[src/rtl/quadrature_generator.sv]
// Quadrature encoder emulator: turns step commands into A/B/Z waveforms and tracks position mod CPR.
// Latency: command accepted on edge T, edge k appears on edge T + k*hp; done pulses in the cycle after the final edge.
// Backpressure: cmd_ready only in IDLE with stop low; a held command waits until the running one completes.
//
// Ports:
//   clk, rst         rising-edge clock, asynchronous active-high reset
//   cmd_valid/ready  command handshake; cmd_dir (1=CW/up), cmd_steps (edges), cmd_half_period (cycles/edge, 0->1)
//   stop             synchronous abort (RUN) / acceptance block (IDLE)
//   enc_a/b/z        registered quadrature outputs and index (high while position == 0)
//   position         current count 0..CPR-1
//   busy, done       RUN indicator, one-cycle completion pulse
module quadrature_generator #(
  parameter int CPR    = 96,
  parameter int STEP_W = 16,
  parameter int DIV_W  = 16,
  parameter int POS_W  = $clog2(CPR)
) (
  input  logic              clk,
  input  logic              rst,
  input  logic              cmd_valid,
  output logic              cmd_ready,
  input  logic              cmd_dir,
  input  logic [STEP_W-1:0] cmd_steps,
  input  logic [DIV_W-1:0]  cmd_half_period,
  input  logic              stop,
  output logic              enc_a,
  output logic              enc_b,
  output logic              enc_z,
  output logic [POS_W-1:0]  position,
  output logic              busy,
  output logic              done
);

  typedef enum logic {IDLE, RUN} state_t;

  localparam logic [POS_W-1:0] POS_MAX = POS_W'(CPR - 1);

  state_t            state;
  logic              dir;
  logic [STEP_W-1:0] remaining;
  logic [DIV_W-1:0]  hp;
  logic [DIV_W-1:0]  timer;

  logic [DIV_W-1:0]  hp_eff;
  logic [POS_W-1:0]  pos_inc;
  logic [POS_W-1:0]  pos_dec;
  logic [POS_W-1:0]  pos_step;

  // A zero spacing would never expire; treat it as one cycle per edge.
  assign hp_eff = (cmd_half_period == '0) ? DIV_W'(1) : cmd_half_period;

  // Explicit wrap at CPR, which need not be a power of two.
  assign pos_inc  = (position == POS_MAX) ? '0 : position + POS_W'(1);
  assign pos_dec  = (position == '0) ? POS_MAX : position - POS_W'(1);
  assign pos_step = dir ? pos_inc : pos_dec;

  assign cmd_ready = (state == IDLE) && !stop;

  always_ff @(posedge clk or posedge rst) begin
    if (rst) begin
      state     <= IDLE;
      dir       <= 1'b0;
      remaining <= '0;
      hp        <= '0;
      timer     <= '0;
      position  <= '0;
      enc_a     <= 1'b0;
      enc_b     <= 1'b0;
      enc_z     <= 1'b1;
      busy      <= 1'b0;
      done      <= 1'b0;
    end else begin
      done <= 1'b0;
      case (state)
        IDLE: begin
          if (cmd_valid && !stop) begin
            dir       <= cmd_dir;
            hp        <= hp_eff;
            timer     <= hp_eff;
            remaining <= cmd_steps;
            if (cmd_steps == '0) begin
              done <= 1'b1;
            end else begin
              state <= RUN;
              busy  <= 1'b1;
            end
          end
        end
        RUN: begin
          // stop takes priority over a coinciding timer expiry: no edge is emitted.
          if (stop) begin
            state <= IDLE;
            busy  <= 1'b0;
          end else if (timer <= DIV_W'(1)) begin
            position  <= pos_step;
            // Gray sequence 00,10,11,01 over position[1:0]; Z registered alongside.
            enc_a     <= pos_step[1] ^ pos_step[0];
            enc_b     <= pos_step[1];
            enc_z     <= (pos_step == '0);
            remaining <= remaining - STEP_W'(1);
            timer     <= hp;
            if (remaining == STEP_W'(1)) begin
              state <= IDLE;
              busy  <= 1'b0;
              done  <= 1'b1;
            end
          end else begin
            timer <= timer - DIV_W'(1);
          end
        end
        default: begin
          state <= IDLE;
          busy  <= 1'b0;
        end
      endcase
    end
  end

endmodule

[config.mk]
export PLATFORM = asap7
export DESIGN_NAME = quadrature_generator
export DESIGN_NICKNAME = d
export VERILOG_FILES = /design/src/rtl/quadrature_generator.sv
export SDC_FILE = /design/constraint.sdc
export NUM_CORES = 1
export LEC_CHECK = 0
export BUFFER_PORTS_ARGS = -buffer_cell BUFx2_ASAP7_75t_R
export CAP_MARGIN = 25
export CORE_UTILIZATION = 30
export CORNER = TC
export CTS_CLUSTER_SIZE = 25
export DETAILED_ROUTE_END_ITERATION = 6
export PLACE_DENSITY = 0.48
export SYNTH_ARGS = -nofsm -noshare
export SYNTH_HDL_FRONTEND = slang
export SYNTH_SLANG_ARGS = --single-unit
export TNS_END_PERCENT = 1
[constraint.sdc]
# times in ps, capacitances in fF
create_clock -name clk -period 390 [get_ports clk]
set_input_delay 117 -clock clk [delete_from_list [all_inputs] [get_ports clk]]
set_output_delay 117 -clock clk [all_outputs]
set_load 2 [all_outputs]
==> results of run 1 <==
## repair_timing
item / 4_1_cts / 5_1_grt
endpoints found under the setup margin: 0 / 1
setup buffers: 0 / 3
hold buffers: 0 / 0
hold endpoints to repair: 0 / 0
## layout by cell type, fill, tap and decap left out, types with 6 or more instances in the layout
master	netlist	routed
OR4x1	12	12
NOR2x1	9	9
INVx1	44	43
AO21x1	17	17
OR3x1	9	9
OA21x2	23	23
OAI21x1	10	10
OA211x2	23	23
AO32x1	6	6
NAND2x1	36	36
BUFx2	24	50
AND2x2	10	10
AND4x1	18	18
OAI22x1	9	9
BUFx3	4	9
BUFx4	0	9
XNOR2x2	15	15
DFFASRHQNx1	61	61
AND3x1	28	28
TIEHIx1	1	61
AOI21x1	11	11
OR2x2	8	8
## worst max-delay path by stage
stage / start / endpoint / cells after the start
after floorplan: rst / enc_z$_DFFE_PP1P_ / 1
after global placement: stop / remaining[4]$_DFFE_PP0P_ / 6
after detailed placement: stop / remaining[4]$_DFFE_PP0P_ / 6
after CTS: state$_DFF_PP0_ / cmd_ready / 3
after global routing: state$_DFF_PP0_ / cmd_ready / 3
final: state$_DFF_PP0_ / cmd_ready / 3
## cell type report
| class | instances | share of cell area |
|---|---|---|
| clock inverters | 3 | 0.00339 |
| clock buffers | 12 | 0.0199 |
| well taps | 102 | 0.0432 |
| flip-flops and latches | 61 | 0.336 |
| repair buffers | 61 | 0.0696 |
| multi-input cells | 285 | 0.461 |
| tie cells | 61 | 0.0387 |
| inverters | 44 | 0.0281 |
## per-stage QoR
| stage | power, mW | worst slack [ps] |
|---|---|---|
| floorplan | 0.448 | 39.2 |
| global placement | 0.474 | 44.0 |
| detailed placement | 0.475 | 38.6 |
| CTS | 0.612 | 4.37 |
| global route | 0.634 | 29.8 |
| finish | 0.609 | 40.7 |
## per-layer routing
layer,track usage,share of wire,vias to the layer above
M1,-,-,1661
M7,0,0,-
M6,0,0,0
M5,0.0237,0.033,0
M4,0.0150,0.059,43
M3,0.129,0.49,179
M2,0.153,0.42,2566
## where the power goes
| group | switching [mW] | internal (mW) | total, mW |
|---|---|---|---|
| Combinational | 0.0920 | 0.109 | 0.201 |
| Clock | 0.0710 | 0.0663 | 0.137 |
| Sequential | 0.0571 | 0.214 | 0.272 |
| Total | 0.220 | 0.389 | 0.609 |
## state kept, by name (all words and copies together), names as in the netlist
signal     flops
hp            16
remaining     16
timer         16
position       7
busy           1
dir            1
done           1
enc_a          1
enc_z          1
state          1
## kinds of logic after synthesis
kind of cell | share of synthesized area
other | 0.000738
xor gates and xnor gates | 0.0514
AOI/OAI and AO/OA | 0.225
and+or+nand+nor | 0.260
DFF | 0.390
buffers and inverters | 0.0728
## cells in the mapped netlist (3+ instances only)
master	n
AO221x1	3
BUFx2	24
XOR2x2	4
OR5x1	5
OR3x1	9
AOI21x1	11
OAI21x1	10
NAND2x1	36
DFFASRHQNx1	61
AO32x1	6
AO21x1	17
OR2x2	8
INVx1	44
NOR2x1	9
NAND3x1	5
AND3x1	28
AND4x1	18
AND2x2	10
XNOR2x2	15
AND5x2	4
BUFx3	4
AND5x1	5
OAI22x1	9
OR4x1	12
OA211x2	23
OA21x2	23
==> qor.txt, run 1 <==
Post-DRT Antenna Nets: 0
H-tree Lvls: 3
maxcap violations: 0
Root Driver: BUFx4
Slew @ Worst Pin: 175 ps
worst path buffer plus inverter count: 2
most common flop cell mapped by yosys: DFFASRHQNx1
Clock Skew: 4.70 ps
Cell Area, Synth: 59.3 sq um
Period minus WS final: 349 ps
Mapped Cells: 421
Final Core Density: 0.358
Fin. Hold Viols: 0
post-route cell area: 68.9 sq um
Crit. End Element: primary output
Final GP Congestion: 0.525
RSZ-0062 raised after global routing: false
FF+latch area: 23.1 sq um
row cnt: 51
CP max stage delay: 76 ps
synth top area cells: DFFASRHQNx1 39%, NAND2x1 5.3%, OA211x2 4.5%
layout cell share with drive strength beyond 1: 0.324
Core Region: 193 sq um
FF-to-FF path depth: 5
Initial Utilization: 0.308
# nets final: 560
CP Max Fanout: 11
Worst Path Arrival: 232 ps
TritonCTS Sinks: 61
VDD IR max: 1.86 mV
post-CTS resize count: 0
crit path kind: register to primary output
starting DRC count in detailed routing: 123
Antenna diodes: 0
TritonCTS Buffers: 9
worst reg-to-reg setup slack: 63 ps
via count: 4,449
final setup vio count: 0
critical path's slowest cell: DFFASRHQNx1
period utilisation layout: 0.896
M2 wire length: 571 um
hold slack: 57.9 ps
Reg clk slew, reported paths: 21 ps
Multi-input gate area: 31.8 sq um
library cell with the largest summed area after synthesis: DFFASRHQNx1
Layout fillers: 980
critical path's top delay family: flip-flops
Synth Warn #: 1
post-DR wirelength/cell: 2.17 um
die width: 16.1 um
sequential-to-total area share from yosys stat: 0.390
fmax: 2.86 GHz
syn avg cell area: 0.141 sq um
hold_sp: hp[12]$_DFFE_PP0P_
Yosys reg bits: 61
worst skew pair latency: 64 ps
Post-route DRC: 0
status: complete, no violations
Total Wirelength: 1370 um
vias per cell: 7.07
area growth from synthesis to layout: 16.2%
Cell variety after synth: 37
io pins: 50
first-pass GRT wire length: 2150 um
Worst Hold Endpoint: hp[12]$_DFFE_PP0P_
vias in the first global route: 4,169
WL M3: 669 um
P per Cell Area: 8850 mW/mm^2
crit start category: register
clock buffer depth: 2
CTS tree: built
setup TNS: 0 ps
Die Ht: 16.1 um
Final Max Slew Viols: 0
die footprint: 258 sq um
worst relative slew slack: 0.452
post-route insts no fill: 629
hold path cells: 1
Yosys top cell area share: 0.390
ys async rst share: 1.00
global route overflow: 0
buffers added on ports: 49
Hold Path Class: register to register
r2r startpoint: timer[0]$_DFFE_PP0P_
CP Cell Sequence: BUFx3 -> AND2x2 -> BUFx2
Total Routing Usage GR: 0.0656
LEAKAGE: 46.1 nW
Reg-to-Reg End: timer[14]$_DFFE_PP0P_
number of cells after detailed placement: 611
HPWL after detailed placement: 954 um
M4 WL: 80 um
Worst EP required: 273 ps
placed cell area: 67.0 sq um
largest net degree at the start of global routing: 62
Initial DRT Pass Iterations: 4
Power figures use the tool's default switching activity.
==> run 2: changes to the inputs <==
Settings changed: RECOVER_POWER set to 25.
==> qor.txt, run 2 (synthesis results as in run 1) <==
status: complete, no violations
Layout fillers: 980 (unchanged)
P per Cell Area: 8860 mW/mm^2 (+0.11%)
TritonCTS Buffers: 9 (unchanged)
post-CTS resize count: 0 (unchanged)
via count: 4,449 (unchanged)
Post-DRT Antenna Nets: 0 (unchanged)
post-route cell area: 68.8 sq um (-0.13%)
Final Core Density: 0.357 (-0.000455)
placed cell area: 67.0 sq um (unchanged)
final setup vio count: 0 (unchanged)
Reg-to-Reg End: timer[14]$_DFFE_PP0P_
Internal Power: 389 uW (about the same)
LEAKAGE: 45.9 nW (-0.35%)
starting DRC count in detailed routing: 123 (unchanged)
area growth from synthesis to layout: 16.1%
post-DR wirelength/cell: 2.17 um (unchanged)
first-pass GRT wire length: 2150 um (unchanged)
Sw Share: 0.361 (about the same)
Total Wirelength: 1370 um (unchanged)
VDD IR max: 1.86 mV (about the same)
Post-route DRC: 0 (unchanged)
CP Cell Sequence: BUFx3 -> AND2x2 -> BUFx2
top flop regs: hp x16, remaining x16, timer x16
die width: 16.1 um (unchanged)
die footprint: 258 sq um (unchanged)
Logic pwr share: 0.329 (about the same)
fmax: 2.86 GHz (unchanged)
worst skew pair latency: 64 ps (about the same)
setup TNS: 0 ps (unchanged)
number of cells after detailed placement: 611 (unchanged)
Hold Path Class: register to register
r2r startpoint: timer[0]$_DFFE_PP0P_
Slew @ Worst Pin: 295 ps (+119 ps)
worst setup path startpoint: state$_DFF_PP0_
P_sw: 220 uW (about the same)
FF-to-FF path depth: 5 (unchanged)
Final Max Slew Viols: 0 (unchanged)
largest net degree at the start of global routing: 62 (unchanged)
Period minus WS final: 349 ps (unchanged)
H-tree Lvls: 3 (unchanged)
layout cell share with drive strength beyond 1: 0.323 (-0.00190)
Root Driver: BUFx4
buffers added on ports: 49 (unchanged)
TritonCTS Sinks: 61 (unchanged)
HPWL after detailed placement: 954 um (unchanged)
vias in the first global route: 4,169 (unchanged)
clock buffer depth: 2 (unchanged)
period utilisation layout: 0.896 (unchanged)
maxcap violations: 0 (unchanged)
worst reg-to-reg setup slack: 63 ps (about the same)
global route overflow: 0 (unchanged)
Initial DRT Pass Iterations: 4 (unchanged)
Worst Path Arrival: 232 ps (about the same)
post-CTS setup buffers: 0 (unchanged)
RSZ-0062 raised after global routing: false
Die Ht: 16.1 um (unchanged)
Clock Skew: 4.70 ps (unchanged)
crit start category: register
# nets final: 560 (unchanged)
FF+latch area: 23.1 sq um (unchanged)
Initial Utilization: 0.308 (unchanged)
Clock power frac: 0.225 (about the same)
CP max stage delay: 76 ps (about the same)
Multi-input gate area: 31.8 sq um (unchanged)
Fin. Hold Viols: 0 (unchanged)
Final GP Congestion: 0.525 (unchanged)
Total Routing Usage GR: 0.0656 (unchanged)
Flop pwr share: 0.446 (about the same)
Core Region: 193 sq um (unchanged)
row cnt: 51 (unchanged)
Crit. End Element: primary output
CP Max Fanout: 11 (unchanged)
CP endpoint: cmd_ready
CTS tree: built
Antenna diodes: 0 (unchanged)
crit path kind: register to primary output
Worst EP required: 273 ps (about the same)
post-route insts no fill: 629 (unchanged)
io pins: 50 (unchanged)
Hold-fix buffers, CTS: 0 (unchanged)
most frequent cells in the layout: 61 x DFFASRHQNx1, 61 x TIEHIx1, 51 x BUFx2, 44 x INVx1, 36 x NAND2x1
worst relative slew slack: 0.0786 (-0.373)
Reg clk slew, reported paths: 21 ps (about the same)
vias per cell: 7.07 (unchanged)
critical path's slowest cell: DFFASRHQNx1
run 2: power by group through the flow:
stage	registers (mW)	logic (mW)	clock network, mW
floorplan	0.262	0.185	0
global placement	0.277	0.197	0
detailed placement	0.277	0.198	0
CTS	0.272	0.199	0.141
global route	0.276	0.211	0.147
finish	0.272	0.200	0.137
run 2: area by class of cell:
class	instances	share of cell area
sequential	61	0.336
inverter	44	0.0280
clock inverter	3	0.00339
multi-input combinational	285	0.462
timing repair buffer	61	0.0687
tie	61	0.0388
tap	102	0.0432
clock buffer	12	0.0199
run 2: critical path: cells and delay by family, from the launching register on:
family | cells | cell delay (ps)
simple gates | 1 | 31
flops | 1 | 76
buf+inv | 2 | 61
run 2: worst min-delay path by stage:
stage | slack [ps] | depth (start not counted) | to | start
6_report | 58 | 1 | hp[12]$_DFFE_PP0P_ | hp[12]$_DFFE_PP0P_
5_1_grt | 61 | 1 | hp[12]$_DFFE_PP0P_ | hp[12]$_DFFE_PP0P_
4_1_cts | 58 | 1 | hp[12]$_DFFE_PP0P_ | hp[12]$_DFFE_PP0P_
3_5_place_dp | 59 | 1 | hp[0]$_DFFE_PP0P_ | hp[0]$_DFFE_PP0P_
3_3_place_gp | 58 | 1 | hp[0]$_DFFE_PP0P_ | hp[0]$_DFFE_PP0P_
2_1_floorplan | 56 | 1 | hp[0]$_DFFE_PP0P_ | hp[0]$_DFFE_PP0P_
run 2: metrics by stage:
stage | hold WS [ps] | power [mW] | worst slack (ps)
after floorplan | 55.6 | 0.448 | 39.2
after global placement | 57.8 | 0.474 | 44.0
after detailed placement | 58.6 | 0.475 | 38.6
after CTS | 58.2 | 0.612 | 4.37
after global routing | 60.6 | 0.634 | 29.8
final | 57.9 | 0.609 | 40.7
run 2: layer usage:
metal / up-vias / global-route usage / wire length (um)
M5: 0 / 0.0237 / 45
M1: 1661 / - / -
M3: 179 / 0.129 / 669
M4: 43 / 0.0150 / 80
M7: - / 0 / 0
M6: 0 / 0 / 0
M2: 2566 / 0.153 / 571
==> run 3: changes to the inputs <==
Settings changed: ABC_AREA set to 1, SLEW_MARGIN set to 5.
==> qor.txt, run 3 <==
LEAKAGE: 47.9 nW (+4.3%)
FF-to-FF path depth: 9 (+4)
Worst EP required: 273 ps (about the same)
maxcap violations: 0 (unchanged)
Flop pwr share: 0.400 (-0.046)
vias in the first global route: 4,411 (+5.8%)
Final Max Slew Viols: 0 (unchanged)
critical path's slowest cell: DFFASRHQNx1
commonest non-fill, non-tap cell in the layout: NOR2x1
Total Routing Usage GR: 0.0618 (-0.00382)
number of cells after detailed placement: 689 (+13%)
TritonCTS Buffers: 9 (unchanged)
placed cell area: 73.2 sq um (+9.2%)
hold path cells: 1 (unchanged)
CP max stage delay: 90 ps (+14 ps)
TritonCTS Sinks: 61 (unchanged)
global route overflow: 0 (unchanged)
final setup vio count: 0 (unchanged)
period utilisation layout: 0.893 (-0.00305)
VDD IR max: 1.77 mV (-5.3%)
Yosys top cell area share: 0.357 (-0.0334)
Sw Share: 0.385 (+0.0240)
first-pass GRT wire length: 2200 um (+2.8%)
Core Region: 213 sq um (+11%)
crit path kind: register to primary output
post-route insts no fill: 705 (+12%)
syn avg cell area: 0.134 sq um (-5.1%)
die width: 16.7 um (+4.0%)
Root Driver: BUFx4
worst skew pair latency: 62 ps (about the same)
Logic pwr share: 0.367 (+0.038)
Worst Hold Endpoint: busy$_DFFE_PP0P_
Final Core Density: 0.351 (-0.00616)
crit start category: register
io pins: 50 (unchanged)
Reg clk slew, reported paths: 21 ps (about the same)
H-tree Lvls: 3 (unchanged)
post-CTS setup buffers: 0 (unchanged)
status: complete, no violations
Cell variety after synth: 33 (-11%)
worst path buffer plus inverter count: 2 (unchanged)
# nets final: 629 (+12%)
post-route cell area: 74.9 sq um (+8.9%)
vias per cell: 6.43 (-9.1%)
Synth Warn #: 1 (unchanged)
synth top area cells: DFFASRHQNx1 36%, NOR2x1 9.9%, OAI21x1 7.6%
layout cell share with drive strength beyond 1: 0.266 (-0.0562)
ys async rst share: 1.00 (unchanged)
critical path's top delay family: flip-flops
post-DR wirelength/cell: 1.97 um (-9.0%)
P per Cell Area: 8870 mW/mm^2 (+0.14%)
Reg-to-Reg End: remaining[12]$_DFFE_PP0P_
worst reg-to-reg setup slack: 51 ps (-12 ps)
CP Cell Sequence: INVx1 -> BUFx2
Yosys reg bits: 61 (unchanged)
CTS tree: built
P_sw: 256 uW (+16%)
Slew @ Worst Pin: 247 ps (-47.5 ps)
starting DRC count in detailed routing: 92 (-25%)
Hold Path Class: register to register
Initial Utilization: 0.304 (-0.00393)
hold slack: 57.9 ps (-0.0243 ps)
Mapped Cells: 485 (+15%)
r2r startpoint: timer[3]$_DFFE_PP0P_
buffers added on ports: 49 (unchanged)
setup TNS: 0 ps (unchanged)
HPWL after detailed placement: 1020 um (+7.2%)
most common cell in the netlist: NOR2x1
Final GP Congestion: 0.548 (+4.3%)
clock buffer depth: 2 (unchanged)
Layout fillers: 1,090 (+11%)
via count: 4,535 (+1.9%)
Internal Power: 408 uW (+4.9%)
Clock power frac: 0.233 (+0.008)
fmax: 2.87 GHz (+0.34%)
Total Wirelength: 1390 um (+2.0%)
Hold-fix buffers, CTS: 0 (unchanged)
Crit path depth: 2 (-1)
Post-route DRC: 0 (unchanged)
row cnt: 54 (+5.9%)
commonest cells in the netlist: 73 x NOR2x1, 61 x DFFASRHQNx1, 48 x AO21x1
library cell with the largest summed area after synthesis: DFFASRHQNx1
Period minus WS final: 348 ps (-1.19 ps)
Clock Skew: 3.61 ps (-1.09 ps)
Cell Area, Synth: 64.8 sq um (+9.4%)
die footprint: 279 sq um (+8.2%)
Post-DRT Antenna Nets: 0 (unchanged)
worst relative slew slack: 0.227 (+0.148)
RSZ-0062 raised after global routing: false
Initial DRT Pass Iterations: 3 (-1)
area growth from synthesis to layout: 15.6%
Crit. End Element: primary output
most common flop cell mapped by yosys: DFFASRHQNx1
CP Max Fanout: 7 (-4)
sequential-to-total area share from yosys stat: 0.357 (-0.0334)
Die Ht: 16.7 um (+4.0%)
post-CTS resize count: 0 (unchanged)
Antenna diodes: 0 (unchanged)
hold_sp: busy$_DFFE_PP0P_
Worst Path Arrival: 231 ps (about the same)
most frequent cells in the layout: 73 x NOR2x1, 61 x DFFASRHQNx1, 61 x TIEHIx1, 51 x BUFx2, 48 x AO21x1
top flop regs: hp x16, remaining x16, timer x16
Fin. Hold Viols: 0 (unchanged)
largest net degree at the start of global routing: 48 (-23%)
==> run 3: power by group through the flow <==
stage / Sequential, mW / Clock (mW) / Combinational (mW)
final: 0.266 / 0.155 / 0.244
after CTS: 0.266 / 0.158 / 0.246
after global placement: 0.270 / 0 / 0.243
after detailed placement: 0.271 / 0 / 0.244
after global routing: 0.270 / 0.164 / 0.257
after floorplan: 0.262 / 0 / 0.219
==> run 3: worst reg2reg max path, stage by stage (launching register included) <==
cell and delay (ps):
DFFASRHQNx1 82, NAND2x2 35, NOR2x2 20, NAND2x2 21, NOR2x2 37, AO21x1 34, BUFx3 36, NAND2x2 30
NOR2x1 15, AOI21x1 13
==> run 3: logic make-up (layout without fill, tap and decap cells) <==
family,count (synthesis),in the layout,synth area share
other cells,1,61,0.000675
compound gates,154,154,0.257
buf+inv,67,119,0.0639
xor+xnor,15,15,0.0371
flops,61,61,0.357
simple gates,187,187,0.285
==> run 3: worst max-delay path by stage <==
stage | start | end | slack, ps
final | position[2]$_DFFE_PP0P_ | position[2] | 42
after global routing | position[2]$_DFFE_PP0P_ | position[2] | 31
after CTS | position[2]$_DFFE_PP0P_ | position[2] | 37
after detailed placement | stop | timer[12]$_DFFE_PP0P_ | 33
after global placement | stop | remaining[0]$_DFFE_PP0P_ | 38
after floorplan | rst | enc_z$_DFFE_PP1P_ | 39
==> run 3: routing by layer <==
metal | routed length [um] | track usage
M7 | 0 | 0
M5 | 42 | 0.0205
M3 | 667 | 0.119
M6 | 0 | 0
M2 | 604 | 0.149
M4 | 77 | 0.0137
==> run 3: per-stage QoR <==
step | power [mW] | worst slack, ps
2_1_floorplan | 0.481 | 39.2
3_5_place_dp | 0.515 | 33.3
6_report | 0.664 | 41.9
5_1_grt | 0.691 | 31.1
3_3_place_gp | 0.514 | 38.5
4_1_cts | 0.670 | 37.5
==> run 3: layout make-up <==
cell class	instances	area (sq um)	area share
tap	108	3.15	0.0420
sequential	61	23.1	0.309
clock buffer	14	1.75	0.0234
tie	61	2.67	0.0356
timing repair buffer	58	4.46	0.0596
inverter	45	2.10	0.0280
clock inverter	2	0.146	0.00195
multi-input combinational	356	37.5	0.501
